===== src/rtl/hazard_scoreboard_if.sv =====
// -----------------------------------------------------------------------------
// hazard_scoreboard_if
//
// Groups the ID-stage instruction description, the EX-stage redirect
// indications and the hazard/stall results exchanged with hazard_scoreboard.
//
// Modports:
//   master : the pipeline side. It drives the ID/EX signals and receives the
//            stall, flush, issue and stall-reason results.
//   slave  : the scoreboard side (hazard_scoreboard). It is the mirror image.
//
// Signals:
//   id_valid, id_rs1_addr, id_rs1_used, id_rs2_addr, id_rs2_used,
//   id_rd_addr, id_rd_we, id_class : instruction currently sitting in ID
//   branch_taken, jump             : redirect resolved in EX
//   stall_pipeline, flush_pipeline, issue_fire,
//   stall_raw, stall_waw, stall_struct, stall_count : scoreboard results
// -----------------------------------------------------------------------------
interface hazard_scoreboard_if #(
  parameter int REG_ADDR_W = 5,
  parameter int CNT_W      = 32
);

  logic                  id_valid;
  logic [REG_ADDR_W-1:0] id_rs1_addr;
  logic                  id_rs1_used;
  logic [REG_ADDR_W-1:0] id_rs2_addr;
  logic                  id_rs2_used;
  logic [REG_ADDR_W-1:0] id_rd_addr;
  logic                  id_rd_we;
  logic [1:0]            id_class;
  logic                  branch_taken;
  logic                  jump;

  logic                  stall_pipeline;
  logic                  flush_pipeline;
  logic                  issue_fire;
  logic                  stall_raw;
  logic                  stall_waw;
  logic                  stall_struct;
  logic [CNT_W-1:0]      stall_count;

  modport master (
    output id_valid, id_rs1_addr, id_rs1_used, id_rs2_addr, id_rs2_used,
           id_rd_addr, id_rd_we, id_class, branch_taken, jump,
    input  stall_pipeline, flush_pipeline, issue_fire,
           stall_raw, stall_waw, stall_struct, stall_count
  );

  modport slave (
    input  id_valid, id_rs1_addr, id_rs1_used, id_rs2_addr, id_rs2_used,
           id_rd_addr, id_rd_we, id_class, branch_taken, jump,
    output stall_pipeline, flush_pipeline, issue_fire,
           stall_raw, stall_waw, stall_struct, stall_count
  );

endinterface


===== src/rtl/hazard_scoreboard.sv =====
// -----------------------------------------------------------------------------
// hazard_scoreboard
//
// Pending-latency scoreboard that sits beside the ID stage and gates issue
// into EX. Each architectural register carries a countdown of the cycles
// left until its in-flight result becomes forwardable, so loads and
// multi-cycle mul/div results stall dependants for exactly as long as
// needed. It also orders writes to the same register (WAW), blocks a second
// mul/div while the unit is busy, stretches flush after a redirect and
// counts stalled cycles.
//
// Ports:
//   clk : rising-edge clock
//   rst : synchronous, active-high reset; forces all hazard outputs low
//   hz  : hazard_scoreboard_if.slave carrying the ID/EX inputs and the
//         stall_pipeline / flush_pipeline / issue_fire / stall_raw /
//         stall_waw / stall_struct / stall_count outputs
//
// Instruction classes on id_class: 00 ALU, 01 LOAD, 10 MULDIV, 11 as ALU.
// LOAD_LAT and MULDIV_LAT must fit in LAT_W bits; FLUSH_HOLD must be >= 1.
// -----------------------------------------------------------------------------
module hazard_scoreboard #(
  parameter int REG_ADDR_W = 5,
  parameter int LAT_W      = 3,
  parameter int LOAD_LAT   = 1,
  parameter int MULDIV_LAT = 4,
  parameter int FLUSH_HOLD = 1,
  parameter int CNT_W      = 32
) (
  input  logic             clk,
  input  logic             rst,
  hazard_scoreboard_if.slave hz
);

  localparam int NUM_REGS = 1 << REG_ADDR_W;
  localparam int FLUSH_W  = (FLUSH_HOLD > 1) ? $clog2(FLUSH_HOLD) : 1;

  localparam logic [1:0] CLASS_LOAD   = 2'b01;
  localparam logic [1:0] CLASS_MULDIV = 2'b10;

  localparam logic [LAT_W-1:0]   LOAD_LAT_V   = LAT_W'(LOAD_LAT);
  localparam logic [LAT_W-1:0]   MULDIV_LAT_V = LAT_W'(MULDIV_LAT);
  localparam logic [LAT_W-1:0]   LAT_ONE      = LAT_W'(1);
  localparam logic [FLUSH_W-1:0] FLUSH_INIT   = FLUSH_W'(FLUSH_HOLD - 1);
  localparam logic [FLUSH_W-1:0] FLUSH_ONE    = FLUSH_W'(1);
  localparam logic [CNT_W-1:0]   CNT_ONE      = CNT_W'(1);

  // Entry 0 is held at zero so x0 can never look busy.
  logic [NUM_REGS-1:0][LAT_W-1:0] pending;
  logic [LAT_W-1:0]               muldiv_busy;
  logic [FLUSH_W-1:0]             flush_cnt;
  logic [CNT_W-1:0]               stall_count_q;

  logic [LAT_W-1:0] id_lat;
  logic             id_is_muldiv;
  logic             rs1_hit;
  logic             rs2_hit;
  logic             raw_hazard;
  logic             waw_hazard;
  logic             struct_hazard;
  logic             redirect;
  logic             flush_int;
  logic             stall_int;
  logic             issue_int;

  // Result latency of the instruction in ID; class 11 falls back to ALU.
  always_comb begin
    id_lat = '0;
    case (hz.id_class)
      CLASS_LOAD:   id_lat = LOAD_LAT_V;
      CLASS_MULDIV: id_lat = MULDIV_LAT_V;
      default:      id_lat = '0;
    endcase
  end

  // Hazard detection. WAW only stalls when the older write would land after
  // the new one, i.e. its remaining latency exceeds the new latency. Flush
  // wins over every stall reason, and reset silences everything.
  always_comb begin
    id_is_muldiv  = (hz.id_class == CLASS_MULDIV);

    rs1_hit       = hz.id_rs1_used && (hz.id_rs1_addr != '0) &&
                    (pending[hz.id_rs1_addr] != '0);
    rs2_hit       = hz.id_rs2_used && (hz.id_rs2_addr != '0) &&
                    (pending[hz.id_rs2_addr] != '0);

    raw_hazard    = hz.id_valid && (rs1_hit || rs2_hit);
    waw_hazard    = hz.id_valid && hz.id_rd_we && (hz.id_rd_addr != '0) &&
                    (pending[hz.id_rd_addr] > id_lat);
    struct_hazard = hz.id_valid && id_is_muldiv && (muldiv_busy != '0);

    redirect      = hz.branch_taken || hz.jump;
    flush_int     = !rst && (redirect || (flush_cnt != '0));
    stall_int     = !rst && !flush_int &&
                    (raw_hazard || waw_hazard || struct_hazard);
    issue_int     = !rst && hz.id_valid && !stall_int && !flush_int;
  end

  always_comb begin
    hz.stall_pipeline = stall_int;
    hz.flush_pipeline = flush_int;
    hz.issue_fire     = issue_int;
    hz.stall_raw      = !rst && !flush_int && raw_hazard;
    hz.stall_waw      = !rst && !flush_int && waw_hazard;
    hz.stall_struct   = !rst && !flush_int && struct_hazard;
    hz.stall_count    = stall_count_q;
  end

  // Per-register countdown. A firing writer reloads its destination with the
  // new latency, which takes precedence over the normal decrement. Flushes
  // leave the table alone because older producers are still in flight.
  always_ff @(posedge clk) begin
    if (rst) begin
      pending <= '0;
    end else begin
      pending[0] <= '0;
      for (int r = 1; r < NUM_REGS; r++) begin
        if (issue_int && hz.id_rd_we && (hz.id_rd_addr == REG_ADDR_W'(r))) begin
          pending[r] <= id_lat;
        end else if (pending[r] != '0) begin
          pending[r] <= pending[r] - LAT_ONE;
        end
      end
    end
  end

  // Mul/div unit occupancy; a new mul/div may only issue once this is zero.
  always_ff @(posedge clk) begin
    if (rst) begin
      muldiv_busy <= '0;
    end else if (issue_int && id_is_muldiv) begin
      muldiv_busy <= MULDIV_LAT_V;
    end else if (muldiv_busy != '0) begin
      muldiv_busy <= muldiv_busy - LAT_ONE;
    end
  end

  // Extra flush cycles after a redirect. The redirect cycle itself flushes
  // combinationally, so the counter only covers the remaining FLUSH_HOLD-1.
  always_ff @(posedge clk) begin
    if (rst) begin
      flush_cnt <= '0;
    end else if (redirect) begin
      flush_cnt <= FLUSH_INIT;
    end else if (flush_cnt != '0) begin
      flush_cnt <= flush_cnt - FLUSH_ONE;
    end
  end

  // Saturating stall-cycle counter for performance monitoring.
  always_ff @(posedge clk) begin
    if (rst) begin
      stall_count_q <= '0;
    end else if (stall_int && (stall_count_q != '1)) begin
      stall_count_q <= stall_count_q + CNT_ONE;
    end
  end

endmodule

===== src/flat_wrapper.sv =====
// flat-port wrapper written by rule: the top's interface ports become plain ports
module hazard_scoreboard_flat 
#(
  parameter int REG_ADDR_W = 5,
  parameter int LAT_W      = 3,
  parameter int LOAD_LAT   = 1,
  parameter int MULDIV_LAT = 4,
  parameter int FLUSH_HOLD = 1,
  parameter int CNT_W      = 32
)
  (clk, rst, hz_id_valid, hz_id_rs1_addr, hz_id_rs1_used, hz_id_rs2_addr, hz_id_rs2_used, hz_id_rd_addr, hz_id_rd_we, hz_id_class, hz_branch_taken, hz_jump, hz_stall_pipeline, hz_flush_pipeline, hz_issue_fire, hz_stall_raw, hz_stall_waw, hz_stall_struct, hz_stall_count);
  hazard_scoreboard_if #(.REG_ADDR_W(REG_ADDR_W), .CNT_W(CNT_W)) hz_i ();
  input  logic clk;
  input  logic rst;
  input wire logic [$bits(hz_i.id_valid)-1:0] hz_id_valid;
  input wire logic [$bits(hz_i.id_rs1_addr)-1:0] hz_id_rs1_addr;
  input wire logic [$bits(hz_i.id_rs1_used)-1:0] hz_id_rs1_used;
  input wire logic [$bits(hz_i.id_rs2_addr)-1:0] hz_id_rs2_addr;
  input wire logic [$bits(hz_i.id_rs2_used)-1:0] hz_id_rs2_used;
  input wire logic [$bits(hz_i.id_rd_addr)-1:0] hz_id_rd_addr;
  input wire logic [$bits(hz_i.id_rd_we)-1:0] hz_id_rd_we;
  input wire logic [$bits(hz_i.id_class)-1:0] hz_id_class;
  input wire logic [$bits(hz_i.branch_taken)-1:0] hz_branch_taken;
  input wire logic [$bits(hz_i.jump)-1:0] hz_jump;
  output wire logic [$bits(hz_i.stall_pipeline)-1:0] hz_stall_pipeline;
  output wire logic [$bits(hz_i.flush_pipeline)-1:0] hz_flush_pipeline;
  output wire logic [$bits(hz_i.issue_fire)-1:0] hz_issue_fire;
  output wire logic [$bits(hz_i.stall_raw)-1:0] hz_stall_raw;
  output wire logic [$bits(hz_i.stall_waw)-1:0] hz_stall_waw;
  output wire logic [$bits(hz_i.stall_struct)-1:0] hz_stall_struct;
  output wire logic [$bits(hz_i.stall_count)-1:0] hz_stall_count;
  assign hz_i.id_valid = hz_id_valid;
  assign hz_i.id_rs1_addr = hz_id_rs1_addr;
  assign hz_i.id_rs1_used = hz_id_rs1_used;
  assign hz_i.id_rs2_addr = hz_id_rs2_addr;
  assign hz_i.id_rs2_used = hz_id_rs2_used;
  assign hz_i.id_rd_addr = hz_id_rd_addr;
  assign hz_i.id_rd_we = hz_id_rd_we;
  assign hz_i.id_class = hz_id_class;
  assign hz_i.branch_taken = hz_branch_taken;
  assign hz_i.jump = hz_jump;
  assign hz_stall_pipeline = hz_i.stall_pipeline;
  assign hz_flush_pipeline = hz_i.flush_pipeline;
  assign hz_issue_fire = hz_i.issue_fire;
  assign hz_stall_raw = hz_i.stall_raw;
  assign hz_stall_waw = hz_i.stall_waw;
  assign hz_stall_struct = hz_i.stall_struct;
  assign hz_stall_count = hz_i.stall_count;
  hazard_scoreboard #(.REG_ADDR_W(REG_ADDR_W), .LAT_W(LAT_W), .LOAD_LAT(LOAD_LAT), .MULDIV_LAT(MULDIV_LAT), .FLUSH_HOLD(FLUSH_HOLD), .CNT_W(CNT_W)) u_core (.clk(clk), .rst(rst), .hz(hz_i));
endmodule

===== config.mk =====
export PLATFORM = asap7
export DESIGN_NAME = hazard_scoreboard_flat
export DESIGN_NICKNAME = d
export VERILOG_FILES = /design/src/rtl/hazard_scoreboard_if.sv /design/src/rtl/hazard_scoreboard.sv /design/src/flat_wrapper.sv
export SDC_FILE = /design/constraint.sdc
export NUM_CORES = 1
export LEC_CHECK = 0
export BUFFER_PORTS_ARGS = -buffer_cell BUFx2_ASAP7_75t_R
export CAP_MARGIN = 0
export CELL_PAD_IN_SITES_DETAIL_PLACEMENT = 1
export CELL_PAD_IN_SITES_GLOBAL_PLACEMENT = 1
export CORE_ASPECT_RATIO = 0.6
export CORE_MARGIN = 0.5
export CORE_UTILIZATION = 53
export CORNER = WC
export CTS_BUF_LIST = BUFx4_ASAP7_75t_R BUFx8_ASAP7_75t_R
export CTS_CLUSTER_SIZE = 24
export DETAILED_ROUTE_END_ITERATION = 8
export PLACE_DENSITY = 0.88
export SLEW_MARGIN = 20
export SYNTH_ARGS = -nofsm -noshare
export SYNTH_HDL_FRONTEND = slang
export SYNTH_SLANG_ARGS = --single-unit
export TNS_END_PERCENT = 20

===== constraint.sdc =====
# times in ps, capacitances in fF
create_clock -name clk -period 1540 [get_ports clk]
set_input_delay 77 -clock clk [delete_from_list [all_inputs] [get_ports clk]]
set_output_delay 77 -clock clk [all_outputs]
set_load 10 [all_outputs]

==> impl_metrics.toml, run 1 <==
[yosys]
avgSynthCellArea_um2 = 0.116
ys_types = 39
ys_seq_area_frac = 0.296
synth.area.top_cells = "DFFHQNx1 (30%), OA211x2 (6.5%), AO21x1 (6.0%)"
netlist.area_leader.share = 0.296
synth_nets = 1117
yosysTopAreaCell = "DFFHQNx1"
ys_ff_latch = 129
synth_area_um2 = 127
postSynthCellCount = 1092
yosysWarningCount = 1

[clock_network]
htreeDepth = 4
clock-sinks = 129
cts_tree = "built"
cts.clk_slew.worst_paths_ps = 24
ctsResizeCount = 0
cts_setup_buffers = 0
cts_buffers = 17
clockRootBuffer = "BUFx4"
postCtsHoldBufs = 0
cts_max_path_buffers = 2
worstSkewPairLatency_ps = 121

[power_and_ir_drop]
vdd_drop_max_mv = 0.549
p_leak_nw = 1760
power-per-cell-area_nw_per_um2 = 1280

[final_layout]
final_cell_mix = "INVx1 (134), DFFHQNx1 (129), AO21x1 (87)"
regArea_um2 = 37.6
multi_input_area_um2 = 78.0
fillerInstances = 1777
utilization = 0.567
nNetsFinal = 1140
syn_to_final_growth_pct = 5.72
drive_above_1_share = 0.298
final_common_cell = "INVx1"
diodes = 0

[sta]
slew_headroom = 0.291
fin_crit_ps = 921
worst_pin_slew_ps = 227
finalSetupViolCount = 0
finalMaxSlewViolations = 0
setup_slack_ps = 619
skew_ps = 8.41
rsz0062_at_grt = "no"
fin_tns_setup_ps = 0
max_freq_ghz = 1.09
period_share = 0.598
hold_viol = 0

[critical_path]
critPathKind = "primary input to flop"
critPathLaunchType = "primary input"
ff2ff_path_depth = 11
timing.rr.end = "u_core.hz.stall_count[2]"
cp.required_ps = 1646
crit_path_end_kind = "flop"
regToRegSetupSlack_ps = 621
cp_max_fo = 54
reg2reg_from = "u_core.hz.stall_count[0]"
cp.arrival_ps = 1027

[route]
vias_per_cell = 8.49
wl_mm = 3.20
drt_iter0_markers = 263
num_vias = 10326
drc = 0
ant_nets = 0
wl_per_cell_um = 2.63
first_pass_iters = 4

[hold_path]
min_path_cells = 2
hold-path-endpoint = "u_core.pending[17]"
hp-class = "primary input to flop"
hold_start = "rst"

[floorplan]
die_w_um = 21.0
initial_core_util = 0.536
rows = 44
fp.coreArea_um2 = 237
ioPinCount = 63
die_area_um2 = 273
die_h_um = 13.0

[grt]
grt_max_degree = 55
overflow = 0
grt_pass1_wl_mm = 4.86
grt_pass1_vias = 9312
track_usage = 0.145

[run_status]
outcome = "completed"

[place]
pre_cts_ws_ps = 486
io_buffers = 62
routabilityCongestion = 0.634
hpwl_mm = 2.30

[job]
drv_cap = 0
[worst max-delay path, stage by stage]
cell	delay, ps
BUFx4	90
BUFx2	95
BUFx10	58
NAND2x1	15
OA211x2	53
OA33x2	63
OA221x2	46
AO221x1	47
AO221x1	64
AOI211x1	48
AOI211x1	115
BUFx2	118
AO21x1	51
OA211x2	53
[synthesized netlist by cell type, drive strengths merged]
library cell / n
AO221: 7
XOR2: 5
AO31: 5
BUF: 69
OA221: 1
AND2: 35
AOI22: 2
AO21: 87
XNOR2: 1
AND3: 75
OR2: 23
NOR3: 8
OAI21: 11
AND4: 21
OR3: 81
OA22: 9
AOI221: 2
AO211: 9
OA211: 71
AO22: 1
DFFHQN: 129
OR5: 3
NAND3: 7
AOI21: 35
AO32: 3
OA33: 2
NAND2: 70
AND5: 4
NOR2: 82
OA21: 61
INV: 138
AOI211: 11
OA31: 5
TIELO: 1
OR4: 18
[stage by stage]
step,hold slack [ps],instances,power (mW),cell area (um^2)
2_1_floorplan,80.0,1092,0.103,127
3_3_place_gp,83.5,1180,0.107,129
3_5_place_dp,85.7,1180,0.107,129
4_1_cts,19.5,1212,0.171,134
5_1_grt,18.3,1216,0.175,134
6_report,24.6,1216,0.172,134
[kinds of logic after synthesis]
group,share of synthesized area
buffers and inverters,0.0893
AOI/OAI and AO/OA,0.298
other,0.000344
DFF,0.296
and+or+nand+nor,0.309
xor gates and xnor gates,0.00758
[flip-flops by register name, indices dropped and copies added, names as in the netlist]
| register | cells |
|---|---|
| u_core.muldiv_busy | 3 |
| u_core.hz.stall_count | 32 |
| u_core.flush_cnt | 1 |
| u_core.pending | 93 |
[worst max path at each step]
| stage | startpoint | end | slack (ps) | cells past startpoint |
|---|---|---|---|---|
| finish | hz_id_rd_addr[1] | u_core.hz.stall_count[2] | 619 | 14 |
| global route | u_core.hz.stall_count[0] | u_core.hz.stall_count[13] | 597 | 11 |
| CTS | hz_id_rd_addr[1] | u_core.hz.stall_count[0] | 611 | 13 |
| detailed placement | hz_id_rd_addr[1] | u_core.hz.stall_count[0] | 486 | 13 |
| global placement | hz_id_rd_addr[1] | u_core.hz.stall_count[0] | 494 | 13 |
| floorplan | hz_id_rd_addr[2] | u_core.hz.stall_count[12] | 813 | 13 |
[power breakdown]
group          switching, mW  internal, mW  total, mW
clock                 0.0309        0.0356     0.0665
combinational         0.0137       0.00944     0.0245
sequential          0.000947        0.0793     0.0805
total                 0.0455         0.124      0.172
[final cells by class]
class	instances	area share
Timing Repair Buffer	73	0.0426
Multi-Input combinational cell	755	0.581
Tie cell	1	0.000326
Clock inverter	11	0.00565
Clock buffer	21	0.0257
Tap cell	88	0.0191
Sequential cell	129	0.280
Inverter	138	0.0455
[metal layers]
metal  global-route usage  wire length [um]  vias up  part of all wire
M1                      -                 -     3861                 -
M2                  0.377              1320     5590              0.41
M3                  0.248              1370      776              0.43
M4                 0.0538               440       99              0.14
M5                 0.0324                70        0             0.022
M6                      0                 0        0                 0
M7                      0                 0        -                 0
Note: power is estimated with default switching activity, not from simulation.
==> run 2, diff against run 1 <==
CORE_UTILIZATION = 44   (was 53)
PLACE_DENSITY = 0.78   (was 0.88)
clock period = 845 ps   (was 1540 ps; I/O delays follow)
==> impl_metrics.toml, run 2 (synthesis gave the netlist of run 1 again) <==
[route]
wl_mm = 3.34
wl_per_cell_um = 2.71
vias_per_cell = 8.44
ant_nets = 0
num_vias = 10401
drc = 0
first_pass_iters = 5
drt_iter0_markers = 288

[final_layout]
syn_to_final_growth_pct = 6.50
final_common_cell = "INVx1"
final_cell_mix = "INVx1 (134), DFFHQNx1 (129), AO21x1 (87)"
top_register = "u_core.pending"
fillerInstances = 1925
nNetsFinal = 1149
diodes = 0
largest_register_ff_count = 93
utilization = 0.477
stdcell_area_um2 = 135
drive_above_1_share = 0.303

[place]
post_dp_cell_area_um2 = 131
hpwl_mm = 2.46
routabilityCongestion = 0.602
io_buffers = 62

[clock_network]
htreeDepth = 4
postCtsHoldBufs = 0
cts_buffers = 17
cts_tree = "built"
clockRootBuffer = "BUFx8"
worstSkewPairLatency_ps = 94
cts_max_path_buffers = 2
cts.clk_slew.worst_paths_ps = 23
clock-sinks = 129
ctsResizeCount = 0
cts_setup_buffers = 0

[hold_path]
hold-path-endpoint = "u_core.hz.stall_count[22]"
hp-class = "primary input to flop"
hold_start = "rst"
min_path_cells = 2

[critical_path]
critPathKind = "flop to output port"
timing.rr.end = "u_core.hz.stall_count[2]"
regToRegSetupSlack_ps = 128
cp.required_ps = 803
cp.arrival_ps = 681
reg2reg_from = "u_core.hz.stall_count[18]"
critPathLaunchType = "flop"
cp_max_fo = 6
ff2ff_path_depth = 11
crit_path_end_kind = "output port"

[sta]
finalMaxSlewViolations = 0
worst_pin_slew_ps = 227
finalSetupViolCount = 0
rsz0062_at_grt = "no"
skew_ps = 6.65
period_share = 0.856
fin_crit_ps = 723
fin_tns_setup_ps = 0
slew_headroom = 0.291
max_freq_ghz = 1.38
hold_viol = 0

[power_and_ir_drop]
p_leak_nw = 1780
power-per-cell-area_nw_per_um2 = 2320
vdd_drop_max_mv = 1.95
power_uw = 314

[floorplan]
initial_core_util = 0.448
rows = 48
fp.coreArea_um2 = 283
ioPinCount = 63
die_area_um2 = 325
die_w_um = 22.9
die_h_um = 14.2

[grt]
grt_max_degree = 67
overflow = 0
grt_pass1_wl_mm = 5.02
track_usage = 0.125
grt_pass1_vias = 9201

[job]
drv_cap = 0

[run_status]
outcome = "completed"
[run 2: changes by cell type in the layout (fill, tap and decap cells not counted), sizes merged]
cell and change:
BUF +10, INV -1
[run 2: worst max path at each step]
stage | start | end | slack (ps) | cells after the start
2_1_floorplan | u_core.hz.stall_count[0] | u_core.hz.stall_count[12] | 120 | 12
3_3_place_gp | hz_id_rd_addr[0] | u_core.hz.stall_count[0] | 88 | 12
3_5_place_dp | hz_id_rd_addr[0] | u_core.hz.stall_count[0] | 75 | 12
4_1_cts | u_core.pending[83] | hz_stall_pipeline | 122 | 10
5_1_grt | u_core.pending[83] | hz_stall_pipeline | 104 | 10
6_report | u_core.pending[83] | hz_stall_pipeline | 122 | 10
[run 2: per-layer routing]
| metal | track usage | routed length, um | vias up |
|---|---|---|---|
| M5 | 0.0213 | 62 | 2 |
| M6 | 0 | 0 | 0 |
| M3 | 0.216 | 1410 | 709 |
| M2 | 0.331 | 1450 | 5717 |
| M7 | 0 | 0 | - |
| M4 | 0.0456 | 417 | 94 |
| M1 | - | - | 3879 |
[run 2: through the flow]
stage / std cells / hold WS [ps] / worst slack [ps]
2_1_floorplan: 1092 / 80.0 / 120
3_3_place_gp: 1201 / 83.4 / 88.2
3_5_place_dp: 1201 / 84.8 / 75.1
4_1_cts: 1233 / 3.33 / 122
5_1_grt: 1233 / 4.89 / 104
6_report: 1233 / 8.94 / 122
[run 2: layout make-up]
cell class / count / area [um^2] / share of cell area
tap: 96 / 2.80 / 0.0207
multi-input combinational: 755 / 78.0 / 0.577
sequential: 129 / 37.6 / 0.278
clock buffer: 22 / 3.56 / 0.0263
tie: 1 / 0.0437 / 0.000323
inverter: 138 / 6.11 / 0.0452
timing repair buffer: 82 / 6.39 / 0.0472
clock inverter: 10 / 0.744 / 0.00550
[run 2: power by group]
part | leakage [nW] | switching (mW) | internal [mW]
clock | 77.0 | 0.0565 | 0.0662
combinational | 1380 | 0.0255 | 0.0173
sequential | 324 | 0.00182 | 0.145
[run 2: worst max-delay path, stage by stage (launching register included)]
cell and delay [ps]:
DFFHQNx1 115, NAND2x1 23, OA211x2 56, OA33x2 60, OA221x2 47, AO221x1 49, AO221x1 63, AO21x1 43
AND2x2 34, OR3x1 41, BUFx2 55
